File: config.mk
export PLATFORM = asap7
export DESIGN_NAME = pipeline_memwb_stage
export DESIGN_NICKNAME = d
export VERILOG_FILES = /design/src/rtl/pipeline_memwb_stage.sv
export SDC_FILE = /design/constraint.sdc
export NUM_CORES = 1
export LEC_CHECK = 0
export BUFFER_PORTS_ARGS = -buffer_cell BUFx2_ASAP7_75t_R
export CAP_MARGIN = 20
export CORE_MARGIN = 1
export CORE_UTILIZATION = 55
export CORNER = TC
export CTS_CLUSTER_SIZE = 14
export DETAILED_ROUTE_END_ITERATION = 10
export GPL_TIMING_DRIVEN = 0
export PLACE_DENSITY_LB_ADDON = 0.15
export SLEW_MARGIN = 20
export SYNTH_ARGS = -nofsm -noshare
export SYNTH_HDL_FRONTEND = slang
export SYNTH_SLANG_ARGS = --single-unit
File: constraint.sdc
# times in ps, capacitances in fF
create_clock -name clk -period 800 [get_ports clk]
set_input_delay 80 -clock clk [delete_from_list [all_inputs] [get_ports clk]]
set_output_delay 80 -clock clk [all_outputs]
set_load 5 [all_outputs]
File: src/rtl/pipeline_memwb_stage.sv
// MEM/WB pipeline register with valid/ready handshake, flush, and a saturating stall counter.
// Optional one-entry skid buffer in front of the output register: define MEMWB_SKID_EN.
module pipeline_memwb_stage #(
   parameter int unsigned DATA_W = 8,
   parameter int unsigned RA_W   = 2,
   parameter int unsigned CNT_W  = 16
) (
   input  logic              clk,
   input  logic              rst,
   input  logic              in_valid,
   output logic              in_ready,
   input  logic [DATA_W-1:0] in_dm,
   input  logic [DATA_W-1:0] in_alu,
   input  logic [RA_W-1:0]   in_ra,
   input  logic              in_wb_sel,
   input  logic              in_data_sel,
   input  logic              in_reg_en,
   input  logic              flush,
   output logic              out_valid,
   input  logic              out_ready,
   output logic [DATA_W-1:0] out_dm,
   output logic [DATA_W-1:0] out_alu,
   output logic [RA_W-1:0]   out_ra,
   output logic              out_wb_sel,
   output logic              out_data_sel,
   output logic              out_reg_en,
   output logic [DATA_W-1:0] out_wb_data,
   output logic [CNT_W-1:0]  stall_cnt
);

   typedef struct packed {
      logic [DATA_W-1:0] dm;
      logic [DATA_W-1:0] alu;
      logic [RA_W-1:0]   ra;
      logic              wb_sel;
      logic              data_sel;
      logic              reg_en;
   } beat_t;

   beat_t in_beat;
   beat_t out_beat;
   beat_t src_beat;
   logic  src_valid;
   logic  load;
   logic  accept;

   assign in_beat = {in_dm, in_alu, in_ra, in_wb_sel, in_data_sel, in_reg_en};

   // Output register may take a new beat when empty or draining this cycle.
   assign load = !out_valid || out_ready;

`ifdef MEMWB_SKID_EN
   beat_t skid_beat;
   logic  skid_valid;
   logic  ready_q;

   assign in_ready = ready_q;
   assign accept   = in_valid && ready_q;

   // A parked skid beat always wins the output slot; in_ready is low while it is parked.
   always_comb begin
      src_beat  = in_beat;
      src_valid = accept;
      if (skid_valid) begin
         src_beat  = skid_beat;
         src_valid = 1'b1;
      end
   end

   always_ff @(posedge clk) begin
      if (rst) begin
         skid_valid <= 1'b0;
         skid_beat  <= '0;
         ready_q    <= 1'b1;
      end else if (flush || load) begin
         skid_valid <= 1'b0;
         ready_q    <= 1'b1;
      end else if (accept) begin
         skid_valid <= 1'b1;
         skid_beat  <= in_beat;
         ready_q    <= 1'b0;
      end
   end
`else
   assign in_ready  = !out_valid || out_ready || flush;
   assign accept    = in_valid && in_ready;
   assign src_beat  = in_beat;
   assign src_valid = accept;
`endif

   // Output register; flush wins over any transfer but leaves the data fields alone.
   always_ff @(posedge clk) begin
      if (rst) begin
         out_valid   <= 1'b0;
         out_beat    <= '0;
         out_reg_en  <= 1'b0;
         out_wb_data <= '0;
      end else if (flush) begin
         out_valid  <= 1'b0;
         out_reg_en <= 1'b0;
      end else if (load) begin
         out_valid  <= src_valid;
         out_reg_en <= src_valid && src_beat.reg_en;
         if (src_valid) begin
            out_beat    <= src_beat;
            out_wb_data <= src_beat.data_sel ? src_beat.dm : src_beat.alu;
         end
      end
   end

   assign out_dm       = out_beat.dm;
   assign out_alu      = out_beat.alu;
   assign out_ra       = out_beat.ra;
   assign out_wb_sel   = out_beat.wb_sel;
   assign out_data_sel = out_beat.data_sel;

   // Back-pressure counter, saturating, deliberately blind to flush.
   always_ff @(posedge clk) begin
      if (rst) begin
         stall_cnt <= '0;
      end else if (out_valid && !out_ready && (stall_cnt != {CNT_W{1'b1}})) begin
         stall_cnt <= stall_cnt + CNT_W'(1);
      end
   end

endmodule

File: asap7_excerpts/config.mk
# Excerpt of asap7/config.mk
# The design's config.mk overrides what is set with ?=.
export DONT_USE_CELLS          = *x1p*_ASAP7* *xp*_ASAP7*
export DONT_USE_CELLS          += SDF* ICG*
export IO_PLACER_H             ?= M4
export IO_PLACER_V             ?= M5
export PLACE_DENSITY ?= 0.60
export MIN_ROUTING_LAYER       ?= M2
export MIN_CLK_ROUTING_LAYER   ?= M4
export MAX_ROUTING_LAYER       ?= M7
File: asap7_excerpts/tech.lef
# Excerpt of asap7/lef/asap7_tech_1x_201209.lef
LAYER M2
  TYPE ROUTING ;
  DIRECTION HORIZONTAL ;
  WIDTH 0.018 ;
  PITCH 0.045 0.036 ;
END M2
LAYER M3
  TYPE ROUTING ;
  DIRECTION VERTICAL ;
  PITCH 0.036 ;
  WIDTH 0.018 ;
END M3
LAYER M4
  TYPE ROUTING ;
  DIRECTION HORIZONTAL ;
  PITCH 0.048 ;
  WIDTH 0.024 ;
END M4
LAYER M5
  TYPE ROUTING ;
  DIRECTION VERTICAL ;
  PITCH 0.048 ;
  WIDTH 0.024 ;
END M5
LAYER M6
  TYPE ROUTING ;
  DIRECTION HORIZONTAL ;
  PITCH 0.064 ;
  WIDTH 0.032 ;
END M6
LAYER M7
  TYPE ROUTING ;
  DIRECTION VERTICAL ;
  PITCH 0.064 ;
  WIDTH 0.032 ;
  TYPE ROUTING ;
  DIRECTION VERTICAL ;
END M7
# Excerpt of asap7/lef/asap7sc7p5t_28_R_1x_220121a.lef
SITE asap7sc7p5t
  CLASS CORE ;
  SIZE 0.054 BY 0.270 ;
END asap7sc7p5t
File: asap7_excerpts/setRC.tcl
# Excerpt of asap7/setRC.tcl
# kohm/um and fF/um, for estimates until the routed wires are extracted.
set_layer_rc -layer M2 -resistance 4.62311E-02 -capacitance 1.84542E-01
set_layer_rc -layer M3 -resistance 3.63251E-02 -capacitance 1.53955E-01
set_layer_rc -layer M4 -resistance 2.03083E-02 -capacitance 1.89434E-01
set_layer_rc -layer M5 -resistance 1.93005E-02 -capacitance 1.71593E-01
set_layer_rc -layer M6 -resistance 1.18619E-02 -capacitance 1.76146E-01
set_layer_rc -layer M7 -resistance 1.25311E-02 -capacitance 1.47030E-01
set_wire_rc -signal -resistance 3.23151E-02 -capacitance 1.73323E-01
set_wire_rc -clock -resistance 5.13971E-02 -capacitance 1.44549E-01
File: asap7_excerpts/cells.lib
/* Parts of the Liberty data used for synthesis and timing (excerpt, values as in the source). It
   holds, for a selection of cell families, the type with the most instances after synthesis (run
   1). It also covers part of the worst setup path after synthesis (run 1). Some of that path's arcs
   have their delay table, in full. The other tables are samples, cut to their first index points.
   Units and nominal conditions, the same in each file, are given once. Everything else is left out.
   */
/* asap7/lib/NLDM/asap7sc7p5t_INVBUF_RVT_TT_nldm_220122.lib.gz */
library (asap7sc7p5t_INVBUF_RVT_TT_nldm_211120) {
  delay_model : table_lookup;
  capacitive_load_unit (1,ff);
  leakage_power_unit : "1pW";
  time_unit : "1ps";
  voltage_unit : "1V";
  input_threshold_pct_fall : 50;
  input_threshold_pct_rise : 50;
  nom_temperature : 25;
  nom_voltage : 0.7;
  output_threshold_pct_fall : 50;
  output_threshold_pct_rise : 50;
  slew_lower_threshold_pct_fall : 10;
  slew_lower_threshold_pct_rise : 10;
  slew_upper_threshold_pct_fall : 90;
  slew_upper_threshold_pct_rise : 90;
  operating_conditions (PVT_0P7V_25C) {
    process : 1;
    temperature : 25;
    voltage : 0.7;
  }
  lu_table_template (delay_template_7x7_x1) {
    variable_1 : input_net_transition;
    variable_2 : total_output_net_capacitance;
  }
  cell (BUFx2_ASAP7_75t_R) {
    area : 0.0729;
    leakage_power () {
      value : 136.426;
    }
    pin (Y) {
      direction : output;
      function : "A";
      max_capacitance : 92.16;
      timing () {
        related_pin : "A";
        timing_sense : positive_unate;
        timing_type : combinational;
        cell_fall (delay_template_7x7_x1) {
          index_1 ("5, 10, 20, 40, 80, 160, 320");
          index_2 ("1.44, 2.88, 5.76, 11.52, 23.04, 46.08, 92.16");
          values ( \
            "18.469, 21.5177, 26.7805, 36.4587, 55.2937, 92.8053, 167.651", \
            "20.1543, 23.2247, 28.4881, 38.1668, 57.0363, 94.5265, 169.396", \
            "23.8343, 26.8191, 32.0155, 41.7962, 60.6564, 98.2173, 173.081", \
            "30.2713, 33.4216, 38.7057, 48.4234, 67.1997, 104.667, 179.54", \
            "39.1506, 42.5447, 48.1008, 57.9234, 76.8625, 114.324, 189.127", \
            "51.4428, 55.2048, 61.1634, 71.2342, 90.1515, 127.804, 202.553", \
            "67.8243, 72.1925, 78.8022, 89.4095, 108.375, 145.638, 220.33" \
          );
        }
      }
    }
    pin (A) {
      direction : input;
      capacitance : 0.534279;
    }
  }
  cell (INVx1_ASAP7_75t_R) {
    area : 0.04374;
    leakage_power () {
      value : 51.1588;
    }
    pin (Y) {
      direction : output;
      function : "!A";
      max_capacitance : 46.08;
    }
    pin (A) {
      direction : input;
      capacitance : 0.619928;
    }
  }
}
/* asap7/lib/NLDM/asap7sc7p5t_OA_RVT_TT_nldm_211120.lib.gz */
library (asap7sc7p5t_OA_RVT_TT_nldm_211120) {
  cell (OA211x2_ASAP7_75t_R) {
    area : 0.11664;
    leakage_power () {
      value : 158.446;
    }
    pin (Y) {
      direction : output;
      function : "(A1 * B * C) + (A2 * B * C)";
      max_capacitance : 92.16;
    }
    pin (A1) {
      direction : input;
      capacitance : 0.488092;
    }
    pin (A2) {
      direction : input;
      capacitance : 0.516908;
    }
    pin (B) {
      direction : input;
      capacitance : 0.393812;
    }
    pin (C) {
      direction : input;
      capacitance : 0.404454;
    }
  }
}
/* asap7/lib/NLDM/asap7sc7p5t_SEQ_RVT_TT_nldm_220123.lib */
library (asap7sc7p5t_SEQ_RVT_TT_nldm_220123) {
  power_lut_template (passive_power_template_7x1) {
    variable_1 : input_transition_time;
  }
  cell (DFFHQNx1_ASAP7_75t_R) {
    area : 0.2916;
    leakage_power () {
      value : 229.737;
    }
    pin (QN) {
      direction : output;
      function : "IQN";
      max_capacitance : 46.08;
    }
    pin (CLK) {
      direction : input;
      capacitance : 0.474736;
      internal_power () {
        when : "(!D * !QN)";
        fall_power (passive_power_template_7x1) {
          index_1 ("5, 10, 20");
          values ( \
            "0.573837, 0.570405, 0.564506" \
          );
        }
      }
    }
    pin (D) {
      direction : input;
      capacitance : 0.558822;
    }
    ff (IQN,IQNN) {
      clocked_on : "CLK";
      next_state : "!D";
    }
  }
}
/* asap7/lib/NLDM/asap7sc7p5t_SIMPLE_RVT_TT_nldm_211120.lib.gz */
library (asap7sc7p5t_SIMPLE_RVT_TT_nldm_211120) {
  lu_table_template (delay_template_7x7_x1) {
    variable_1 : input_net_transition;
    variable_2 : total_output_net_capacitance;
  }
  cell (NAND2x1_ASAP7_75t_R) {
    area : 0.08748;
    leakage_power () {
      value : 91.2355;
    }
    pin (Y) {
      direction : output;
      function : "(!A) + (!B)";
      max_capacitance : 46.08;
    }
    pin (A) {
      direction : input;
      capacitance : 0.990183;
    }
    pin (B) {
      direction : input;
      capacitance : 0.990331;
    }
  }
  cell (OR2x2_ASAP7_75t_R) {
    area : 0.08748;
    pin (Y) {
      direction : output;
      function : "(A) + (B)";
      max_capacitance : 92.16;
      timing () {
        related_pin : "B";
        timing_sense : positive_unate;
        timing_type : combinational;
        cell_fall (delay_template_7x7_x1) {
          index_1 ("5, 10, 20, 40, 80, 160, 320");
          index_2 ("1.44, 2.88, 5.76, 11.52, 23.04, 46.08, 92.16");
          values ( \
            "22.7402, 26.1801, 31.8515, 41.8772, 60.9155, 98.477, 173.418", \
            "24.0987, 27.5225, 33.2169, 43.2571, 62.3079, 99.8879, 174.817", \
            "27.3217, 30.7461, 36.4453, 46.491, 65.5452, 103.114, 178.033", \
            "33.2661, 36.7419, 42.4701, 52.54, 71.5134, 109.112, 184.046", \
            "41.655, 45.286, 51.1951, 61.4608, 80.6826, 118.15, 193.069", \
            "53.1033, 57.0376, 63.2255, 73.6393, 92.5639, 130.781, 205.428", \
            "68.0405, 72.4828, 79.3239, 90.0236, 109.318, 146.76, 221.716" \
          );
        }
      }
    }
    pin (A) {
      direction : input;
      capacitance : 0.506717;
    }
    pin (B) {
      direction : input;
      capacitance : 0.520764;
    }
  }
}
# Use of the excerpt's cells after synthesis (run 1)
# cell_type n total_area_um2
set synth_cells_by_type {}
lappend synth_cells_by_type {INVx1 57 2.493}
lappend synth_cells_by_type {DFFHQNx1 46 13.414}
lappend synth_cells_by_type {OA211x2 32 3.732}
lappend synth_cells_by_type {NAND2x1 28 2.449}
lappend synth_cells_by_type {BUFx2 13 0.948}
lappend synth_cells_by_type {OR2x2 5 0.437}
lappend synth_cells_by_type {{types not in the excerpt (19)} 78 8.821}
lappend synth_cells_by_type {total 259 32.295}

# Slew, load and delay along the worst setup path after synthesis (run 1)
# No wires, ideal clock.
dict set report synth_launch {
  kind {input port to flip-flop}
  input_arrival_ps 80.0
}
# cell_type arc edges input_transition_ps fanout output_load_fF arc_delay_ps t_out_ps
set synth_path_arcs {}
lappend synth_path_arcs {OR2x2 {B to Y} {fall to fall} 0.0 1 0.53 19.2 99.2}
lappend synth_path_arcs {BUFx2 {A to Y} {fall to fall} 8.7 8 5.67 27.9 127.1}
lappend synth_path_arcs {AND3x1 {C to Y} {fall to fall} 23.3 9 3.88 32.4 159.4}
lappend synth_path_arcs {BUFx3 {A to Y} {fall to fall} 28.8 10 8.83 34.3 193.7}
lappend synth_path_arcs {OA211x2 {B to Y} {fall to fall} 24.4 1 0.88 40.3 234.0}
lappend synth_path_arcs {AOI211x1 {B to Y} {fall to rise} 13.7 1 0.56 14.2 248.2}
dict set report synth_capture {
  arrival_time_ps 248.2
  required_ps 779.9
  setup_slack_ps 531.7
}

==> out/results.ini, run 1 <==
[floorplan]
coreArea_um2 = 57.6
io_pins = 73
die_area_um2 = 93.4
die_x_um = 9.66
initial_core_util_pct = 56.1
die_h_um = 9.66
row_count = 28

[critical_path]
reg2reg_depth = 6
critPathArrivalTime_ps = 326
critPathKind = register to register
cp-end-kind = register
worst-path-max-fanout = 9
crit_path_start_kind = register
required_ps = 843

[synthesis]
async_flop_share_pct = 0
synth_nets = 285
ys.flop_type = DFFHQNx1
avgSynthCellArea_um2 = 0.125
synth_warnings = 1
synthDistinctLibCells = 25
synthCells = 259
netlist_area_um2 = 32.3
yosys.area.top_type = DFFHQNx1
yosys_register_bits = 46
synthTopCellsByArea = DFFHQNx1, OA211x2, INVx1
synth_top_area_share_pct = 41.5
seq_area_frac_synth_pct = 41.5

[flow_run]
maxCapViolCount = 0

[placement]
port-buffer-count = 70
placed_cells_incl_taps = 385
gp_congestion = 0.563
hpwl_um = 485

[clocking]
cts-resized-gates = 0
numCtsBuffers = 5
postCtsSetupBuffers = 0
cts_root_buf = BUFx2
holdBufCountCts = 0
htree_levels = 2
clk_path_buf_depth = 2
clk_pin_slew_ps = 38
clk_latency_ps = 54
cts_tree = built
cts_sinks = 46

[sta]
tns_ps = 0
tightest_slew_ps = 60.3
slew_headroom_pct = 81.2
setup_viol = 0
hold_violations = 0
max_freq_mhz = 3530
finalClockSkew_ps = 4.86
period_minus_slack_ps = 283
period_share_pct = 35.4
slew_violations = 0
grt_setup_unrepaired = no
finalHoldWorstSlack_ps = 47.4

[status]
status = finished, final reports clean

[final_layout]
drive_above_1_share_pct = 40.9
area_growth_pct = 22.3
seqCellArea_um2 = 13.4
stdcell_count = 391
num_antenna_cells = 0
multi_input_area_um2 = 14.8
final_common_cell = BUFx2
mostFrequentLayoutCells = BUFx2, INVx1, DFFHQNx1
final_nets = 362
fillers = 336

[power]
vdd_drop_max_uv = 1020
p_leak_uw = 0.0350
powerDensity_nw_per_um2 = 3180

[grt]
grt_max_degree = 13
grt_pass1_vias = 2496
grt_pass1_wl_um = 1030
grt_overflow = 0
gr-usage-all-layers_pct = 8.79

[route]
drtIter0Drc = 44
wl_um = 624
avgRoutedWirePerCell_um = 1.60
drc = 0
viasPerCell = 6.23
drt_first_pass_iters = 3
drtAntennaViolNets = 0
vias = 2436

[worst_hold_path]
holdPathStages = 2
hold_path.class = primary input to register

## worst max-delay path: stages, from the launching register on
cell,delay (ps)
DFFHQNx1,75
OR5x1,53
BUFx6f,24
OR4x1,41
BUFx6f,24
NAND2x1,20
OA211x2,33
## final timing paths
path	start	to	slack [ps]
max	stall_cnt[8]	stall_cnt[3]	517
min	in_valid	out_valid	47
max reg2reg	stall_cnt[8]	stall_cnt[3]	517
min reg2reg	stall_cnt[0]	stall_cnt[0]	56
## sequential cells by signal (all words and copies together) (netlist names)
name          cells
stall_cnt        16
out_alu           8
out_dm            8
out_wb_data       8
out_ra            2
out_data_sel      1
out_reg_en        1
out_valid         1
out_wb_sel        1
## stage by stage
stage	area, um2	setup slack [ps]	utilization (%)	power [uW]
2_1_floorplan	32.3	532	-	92.3
3_3_place_gp	39.0	492	67.8	99.5
3_5_place_dp	39.0	491	67.8	99.6
4_1_cts	39.5	517	68.6	126
5_1_grt	39.5	509	68.6	129
6_report	39.5	517	68.6	125
## report_power, final
part	total (uW)	switching, uW	internal (uW)	leakage, uW
Sequential	72.8	1.65	71.2	0.0102
Clock	29.1	20.4	8.72	0.000477
Combinational	23.6	14.0	9.55	0.0243
## cell type report
cell class / instances / area share [%]
buffer: 18 / 3.95
clock buffer: 6 / 1.22
inverter: 57 / 6.31
multi-input combinational: 138 / 37.5
sequential: 46 / 33.9
tap: 56 / 4.13
timing repair buffer: 70 / 12.9
## per-layer routing
layer	global-route usage, %	vias to the layer above	wire length [um]
M7	0	-	0
M6	0	0	0
M5	4.64	0	47
M4	3.76	52	55
M3	18.0	131	305
M2	16.6	1242	216
M1	-	1011	-
## logic make-up after synthesis
group / share of synthesized area, %
flip-flops: 41.5
buffers and inverters: 12.6
AO/OA/AOI/OAI: 23.8
AND/OR/NAND/NOR: 22.1
## Yosys cell counts (2+ instances only)
library cell and instances:
AND2x2 2, AND3x1 8, AO21x1 6, AOI211x1 8
AOI21x1 5, AOI221x1 2, BUFx2 13, BUFx3 2
BUFx6f 3, DFFHQNx1 46, INVx1 57, NAND2x1 28
NOR2x1 7, NOR3x1 2, OA211x2 32, OA21x2 2
OAI21x1 4, OR2x2 5, OR3x1 11, OR4x1 10
OR5x1 2
No activity file was read; power rests on OpenSTA's default activity.
==> inputs of run 2 (changes only) <==
- CORE_UTILIZATION: 55 -> 53
- clock period: 800 -> 290 ps (I/O delays scaled with it)
==> run 2 against run 1 <==
Against the previous run: combinational power grew to 2.9 times the previous value; setup slack worse by 510 ps; clock-buffer cell count is 2 higher; final cell count is 3.6% higher; critical path type unchanged; critical endpoint is now out_wb_data[6].
==> out/results.ini, run 2 (synthesis gave the netlist of run 1 again) <==
[status]
status = finished, final reports clean

[clocking]
cts_tree = built
cts_sinks = 46
clk_pin_slew_ps = 40
numCtsBuffers = 5
cts-resized-gates = 0
cts_root_buf = BUFx2
htree_levels = 2
clk_path_buf_depth = 2
clk_latency_ps = 55

[floorplan]
die_h_um = 9.81
initial_core_util_pct = 54.9
coreArea_um2 = 58.8
die_area_um2 = 96.1
io_pins = 73
die_x_um = 9.81
row_count = 28

[critical_path]
path_delay_family = flip-flops
timing.rr.start = out_valid
crit_path_top_delay_cell = DFFHQNx1
critPathKind = register to register
worst-path-max-fanout = 10
crit_chain = OR2x2 > BUFx2 > AND3x1 > BUFx3 > OA211x2 > AOI211x1
crit_buf_inv = 2
rr_endpoint = out_wb_data[6]
crit_path_start_kind = register
required_ps = 333
critPathArrivalTime_ps = 324
reg2reg_depth = 6
slowest_delay_ps = 70
cp-end-kind = register
regToRegSetupSlack_ps = 9

[route]
drc = 0
wl_um = 669
vias = 2537
viasPerCell = 6.26
avgRoutedWirePerCell_um = 1.65
drt_first_pass_iters = 2
drtAntennaViolNets = 0
drtIter0Drc = 30

[grt]
grt_pass1_wl_um = 1100
grt_pass1_vias = 2539
gr-usage-all-layers_pct = 8.74
grt_overflow = 0
grt_max_degree = 15

[power]
vdd_drop_max_uv = 2430
p_leak_uw = 0.0370
powerDensity_nw_per_um2 = 9830

[final_layout]
fillers = 333
largest_reg_flops = 16
area_growth_pct = 27.1
num_antenna_cells = 0
final_common_cell = BUFx2
stdcell_count = 405
final_nets = 374
drive_above_1_share_pct = 43.3
regMostFlops = stall_cnt
mostFrequentLayoutCells = BUFx2, INVx1, DFFHQNx1
finalInstanceArea_um2 = 41.0

[worst_hold_path]
hold_path.class = primary input to register
hold_start = flush
holdPathStages = 3
min_to = out_reg_en

[sta]
period_minus_slack_ps = 281
finalClockSkew_ps = 4.64
grt_setup_unrepaired = no
period_share_pct = 97.1
setup_viol = 0
slew_violations = 0
tightest_slew_ps = 61.6
tns_ps = 0
hold_violations = 0
max_freq_mhz = 3550
slew_headroom_pct = 80.8

[placement]
gp_congestion = 0.528
post_dp_cell_area_um2 = 39.0
port-buffer-count = 70
placed_cells_incl_taps = 385
hpwl_um = 502

[flow_run]
maxCapViolCount = 0

run 2: layout make-up:
class	count	area, um2	share of cell area, %
plain buffers	18	1.56	3.80
repair buffers	82	5.99	14.6
well taps	56	1.63	3.98
inverters	57	2.49	6.07
multi-input cells	138	14.8	36.1
clock buffers	8	1.12	2.74
flip-flops and latches	46	13.4	32.7
run 2: per-layer routing:
metal,up-vias,routed length [um],GRT usage [%],share of wire (%)
M1,1037,-,-,-
M2,1321,234,16.8,35
M3,129,342,18.2,51
M4,50,54,3.85,8.1
M5,0,38,3.67,5.7
M6,0,0,0,0
M7,-,0,0,0
run 2: worst max path at each step:
stage / start / end / depth (start not counted)
floorplan: stall_cnt[7] / stall_cnt[3] / 7
global placement: stall_cnt[8] / stall_cnt[3] / 6
detailed placement: stall_cnt[8] / stall_cnt[3] / 6
CTS: out_valid / out_wb_data[6] / 6
global route: out_valid / out_wb_data[6] / 6
finish: out_valid / out_wb_data[6] / 6
run 2: through the flow:
step / worst slack [ps] / power (uW) / hold slack [ps] / util (%)
finish: 8.52 / 403 / 5.31 / 69.8
global route: 0.542 / 412 / 1.97 / 69.8
CTS: 6.86 / 404 / 3.68 / 69.7
detailed placement: 12.3 / 275 / 57.8 / 66.4
global placement: 12.2 / 274 / 57.6 / 66.4
floorplan: 22.4 / 254 / 39.8 / -
run 2: what timing repair did:
| action | in CTS | in global routing |
|---|---|---|
| setup endpoints to repair | 0 | 1 |
| endpoints found under the hold margin | 13 | 0 |
| hold buffers | 11 | 0 |
| setup buffers | 0 | 1 |
run 2: worst register-to-register path, stage delays in order (launching register included):
cell,delay [ps]
DFFHQNx1,70
OR2x2,29
BUFx2,30
AND3x1,40
BUFx3,41
OA211x2,43
AOI211x1,17
run 2: power breakdown:
group / total (uW) / switching (uW) / internal, uW / leakage, uW
Combinational: 68.0 / 39.8 / 28.2 / 0.0253
Sequential: 201 / 4.61 / 196 / 0.0102
Clock: 135 / 62.3 / 72.3 / 0.00150
==> inputs of run 3 (changes only) <==
- CORE_UTILIZATION: 53 -> 35
==> run 3 against run 2 <==
Against the previous run: sequential cell count unchanged; routed wire length up 2.8%; via count down 2.5%; design area down 0.57%; largest cell class unchanged; largest power group unchanged.
==> out/results.ini, run 3 (synthesis gave the netlist of run 1 again) <==
[status]
status = finished, final reports clean

[floorplan]
die_area_um2 = 135
io_pins = 73
die_x_um = 11.6
row_count = 35
initial_core_util_pct = 35.8
coreArea_um2 = 90.3
die_h_um = 11.6

[critical_path]
crit_path_top_delay_cell = DFFHQNx1
rr_endpoint = stall_cnt[3]
cp-end-kind = register
slowest_delay_ps = 77
crit_chain = OR5x1 > BUFx6f > OR4x1 > BUFx6f > NAND2x1 > OA211x2
regToRegSetupSlack_ps = 8
critPathArrivalTime_ps = 332
critPathKind = register to register
reg2reg_depth = 6
timing.rr.start = stall_cnt[8]
required_ps = 340
worst-path-max-fanout = 9
cpMostUsedCell = BUFx6f
crit_path_start_kind = register

[power]
p_total_uw = 354
power_frac_seq_pct = 56.6
p_sw_uw = 104
pwr-share-clk_pct = 24.2
p_int_uw = 250
powerDensity_nw_per_um2 = 8680
p_leak_uw = 0.0359
power.share.switching_pct = 29.4
vdd_drop_max_uv = 2950
p_comb_share_pct = 19.2

[sta]
slew_violations = 0
tns_ps = 0
slew_headroom_pct = 80.9
period_minus_slack_ps = 282
setup_viol = 0
hold_violations = 0
finalClockSkew_ps = 6.39
grt_setup_unrepaired = no
period_share_pct = 97.3
tightest_slew_ps = 61.3
max_freq_mhz = 3540

[clocking]
clk_latency_ps = 56
cts_root_buf = BUFx2
clk_path_buf_depth = 2
cts_sinks = 46
numCtsBuffers = 5
cts_tree = built
clk_pin_slew_ps = 43
htree_levels = 2

[route]
wl_um = 688
viasPerCell = 5.93
avgRoutedWirePerCell_um = 1.65
drc = 0
drtIter0Drc = 39
drt_first_pass_iters = 3
vias = 2474
drtAntennaViolNets = 0

[worst_hold_path]
hold_path.class = primary input to register
min_to = out_reg_en
holdPathStages = 3
hold_start = flush

[final_layout]
num_antenna_cells = 0
final_common_cell = BUFx2
regMostFlops = stall_cnt
fillers = 513
finalInstanceArea_um2 = 40.8
multi_input_area_um2 = 14.8
mostFrequentLayoutCells = BUFx2, INVx1, DFFHQNx1
drive_above_1_share_pct = 43.2
largest_reg_flops = 16
final_nets = 373
area_growth_pct = 26.4
seqCellArea_um2 = 13.4
stdcell_count = 417

[placement]
placed_cells_incl_taps = 399
port-buffer-count = 70
gp_congestion = 0.511
post_dp_cell_area_um2 = 39.4
hpwl_um = 526

[flow_run]
maxCapViolCount = 0

[grt]
grt_pass1_wl_um = 1150
grt_pass1_vias = 2498
gr-usage-all-layers_pct = 6.51
grt_max_degree = 14
grt_overflow = 0

==> run 3: worst max-delay path: cells and delay by family (launching register included) <==
kind | cells | cell delay, ps
buf+inv | 2 | 48
simple gates | 3 | 116
flops | 1 | 77
compound gates | 1 | 33
==> run 3: worst max path at each step <==
stage / startpoint / endpoint / slack (ps)
4_1_cts: out_valid / out_wb_data[6] / 6
6_report: stall_cnt[8] / stall_cnt[3] / 8
3_3_place_gp: stall_cnt[8] / stall_cnt[3] / 7
3_5_place_dp: stall_cnt[8] / stall_cnt[3] / 9
2_1_floorplan: stall_cnt[7] / stall_cnt[3] / 22
5_1_grt: stall_cnt[8] / stall_cnt[3] / 0.5
==> run 3: power groups by stage <==
| stage | clock, uW | sequential [uW] | combinational, uW |
|---|---|---|---|
| finish | 85.7 | 201 | 67.9 |
| global placement | 0 | 209 | 66.1 |
| global route | 92.2 | 201 | 71.6 |
| floorplan | 0 | 209 | 45.7 |
| detailed placement | 0 | 209 | 66.0 |
| CTS | 87.6 | 201 | 68.6 |
==> run 3: metrics by stage <==
step                      setup slack (ps)  hold WS [ps]  utilization (%)
after global routing                 0.463          1.13             45.2
after floorplan                       22.4          39.8                -
after detailed placement              9.29          57.1             43.7
final                                 7.87          3.53             45.2
after global placement                6.84          56.8             43.7
after CTS                             5.52          2.38             45.2
==> run 3: timing repair <==
action                                  4_1_cts  5_1_grt
setup buffers                                 0        0
hold buffers                                 11        0
hold endpoints to repair                     12        0
gates resized for setup                       0        1
endpoints found under the setup margin        0        1
==> run 3: routing by layer <==
metal / part of all wire [%] / GRT usage, % / routed length (um)
M2: 45 / 15.3 / 311
M3: 42 / 11.8 / 291
M4: 7.1 / 2.66 / 49
M5: 5.2 / 2.39 / 36
M6: 0 / 0 / 0
M7: 0 / 0 / 0
==> run 3: area by class of cell <==
type                       instances  share of cell area (%)
timing repair buffer              81                    14.5
multi-input combinational        138                    36.4
tap                               70                    5.00
clock buffer                       6                    1.18
inverter                          57                    6.11
clock inverter                     1                   0.179
sequential                        46                    32.9
buffer                            18                    3.82
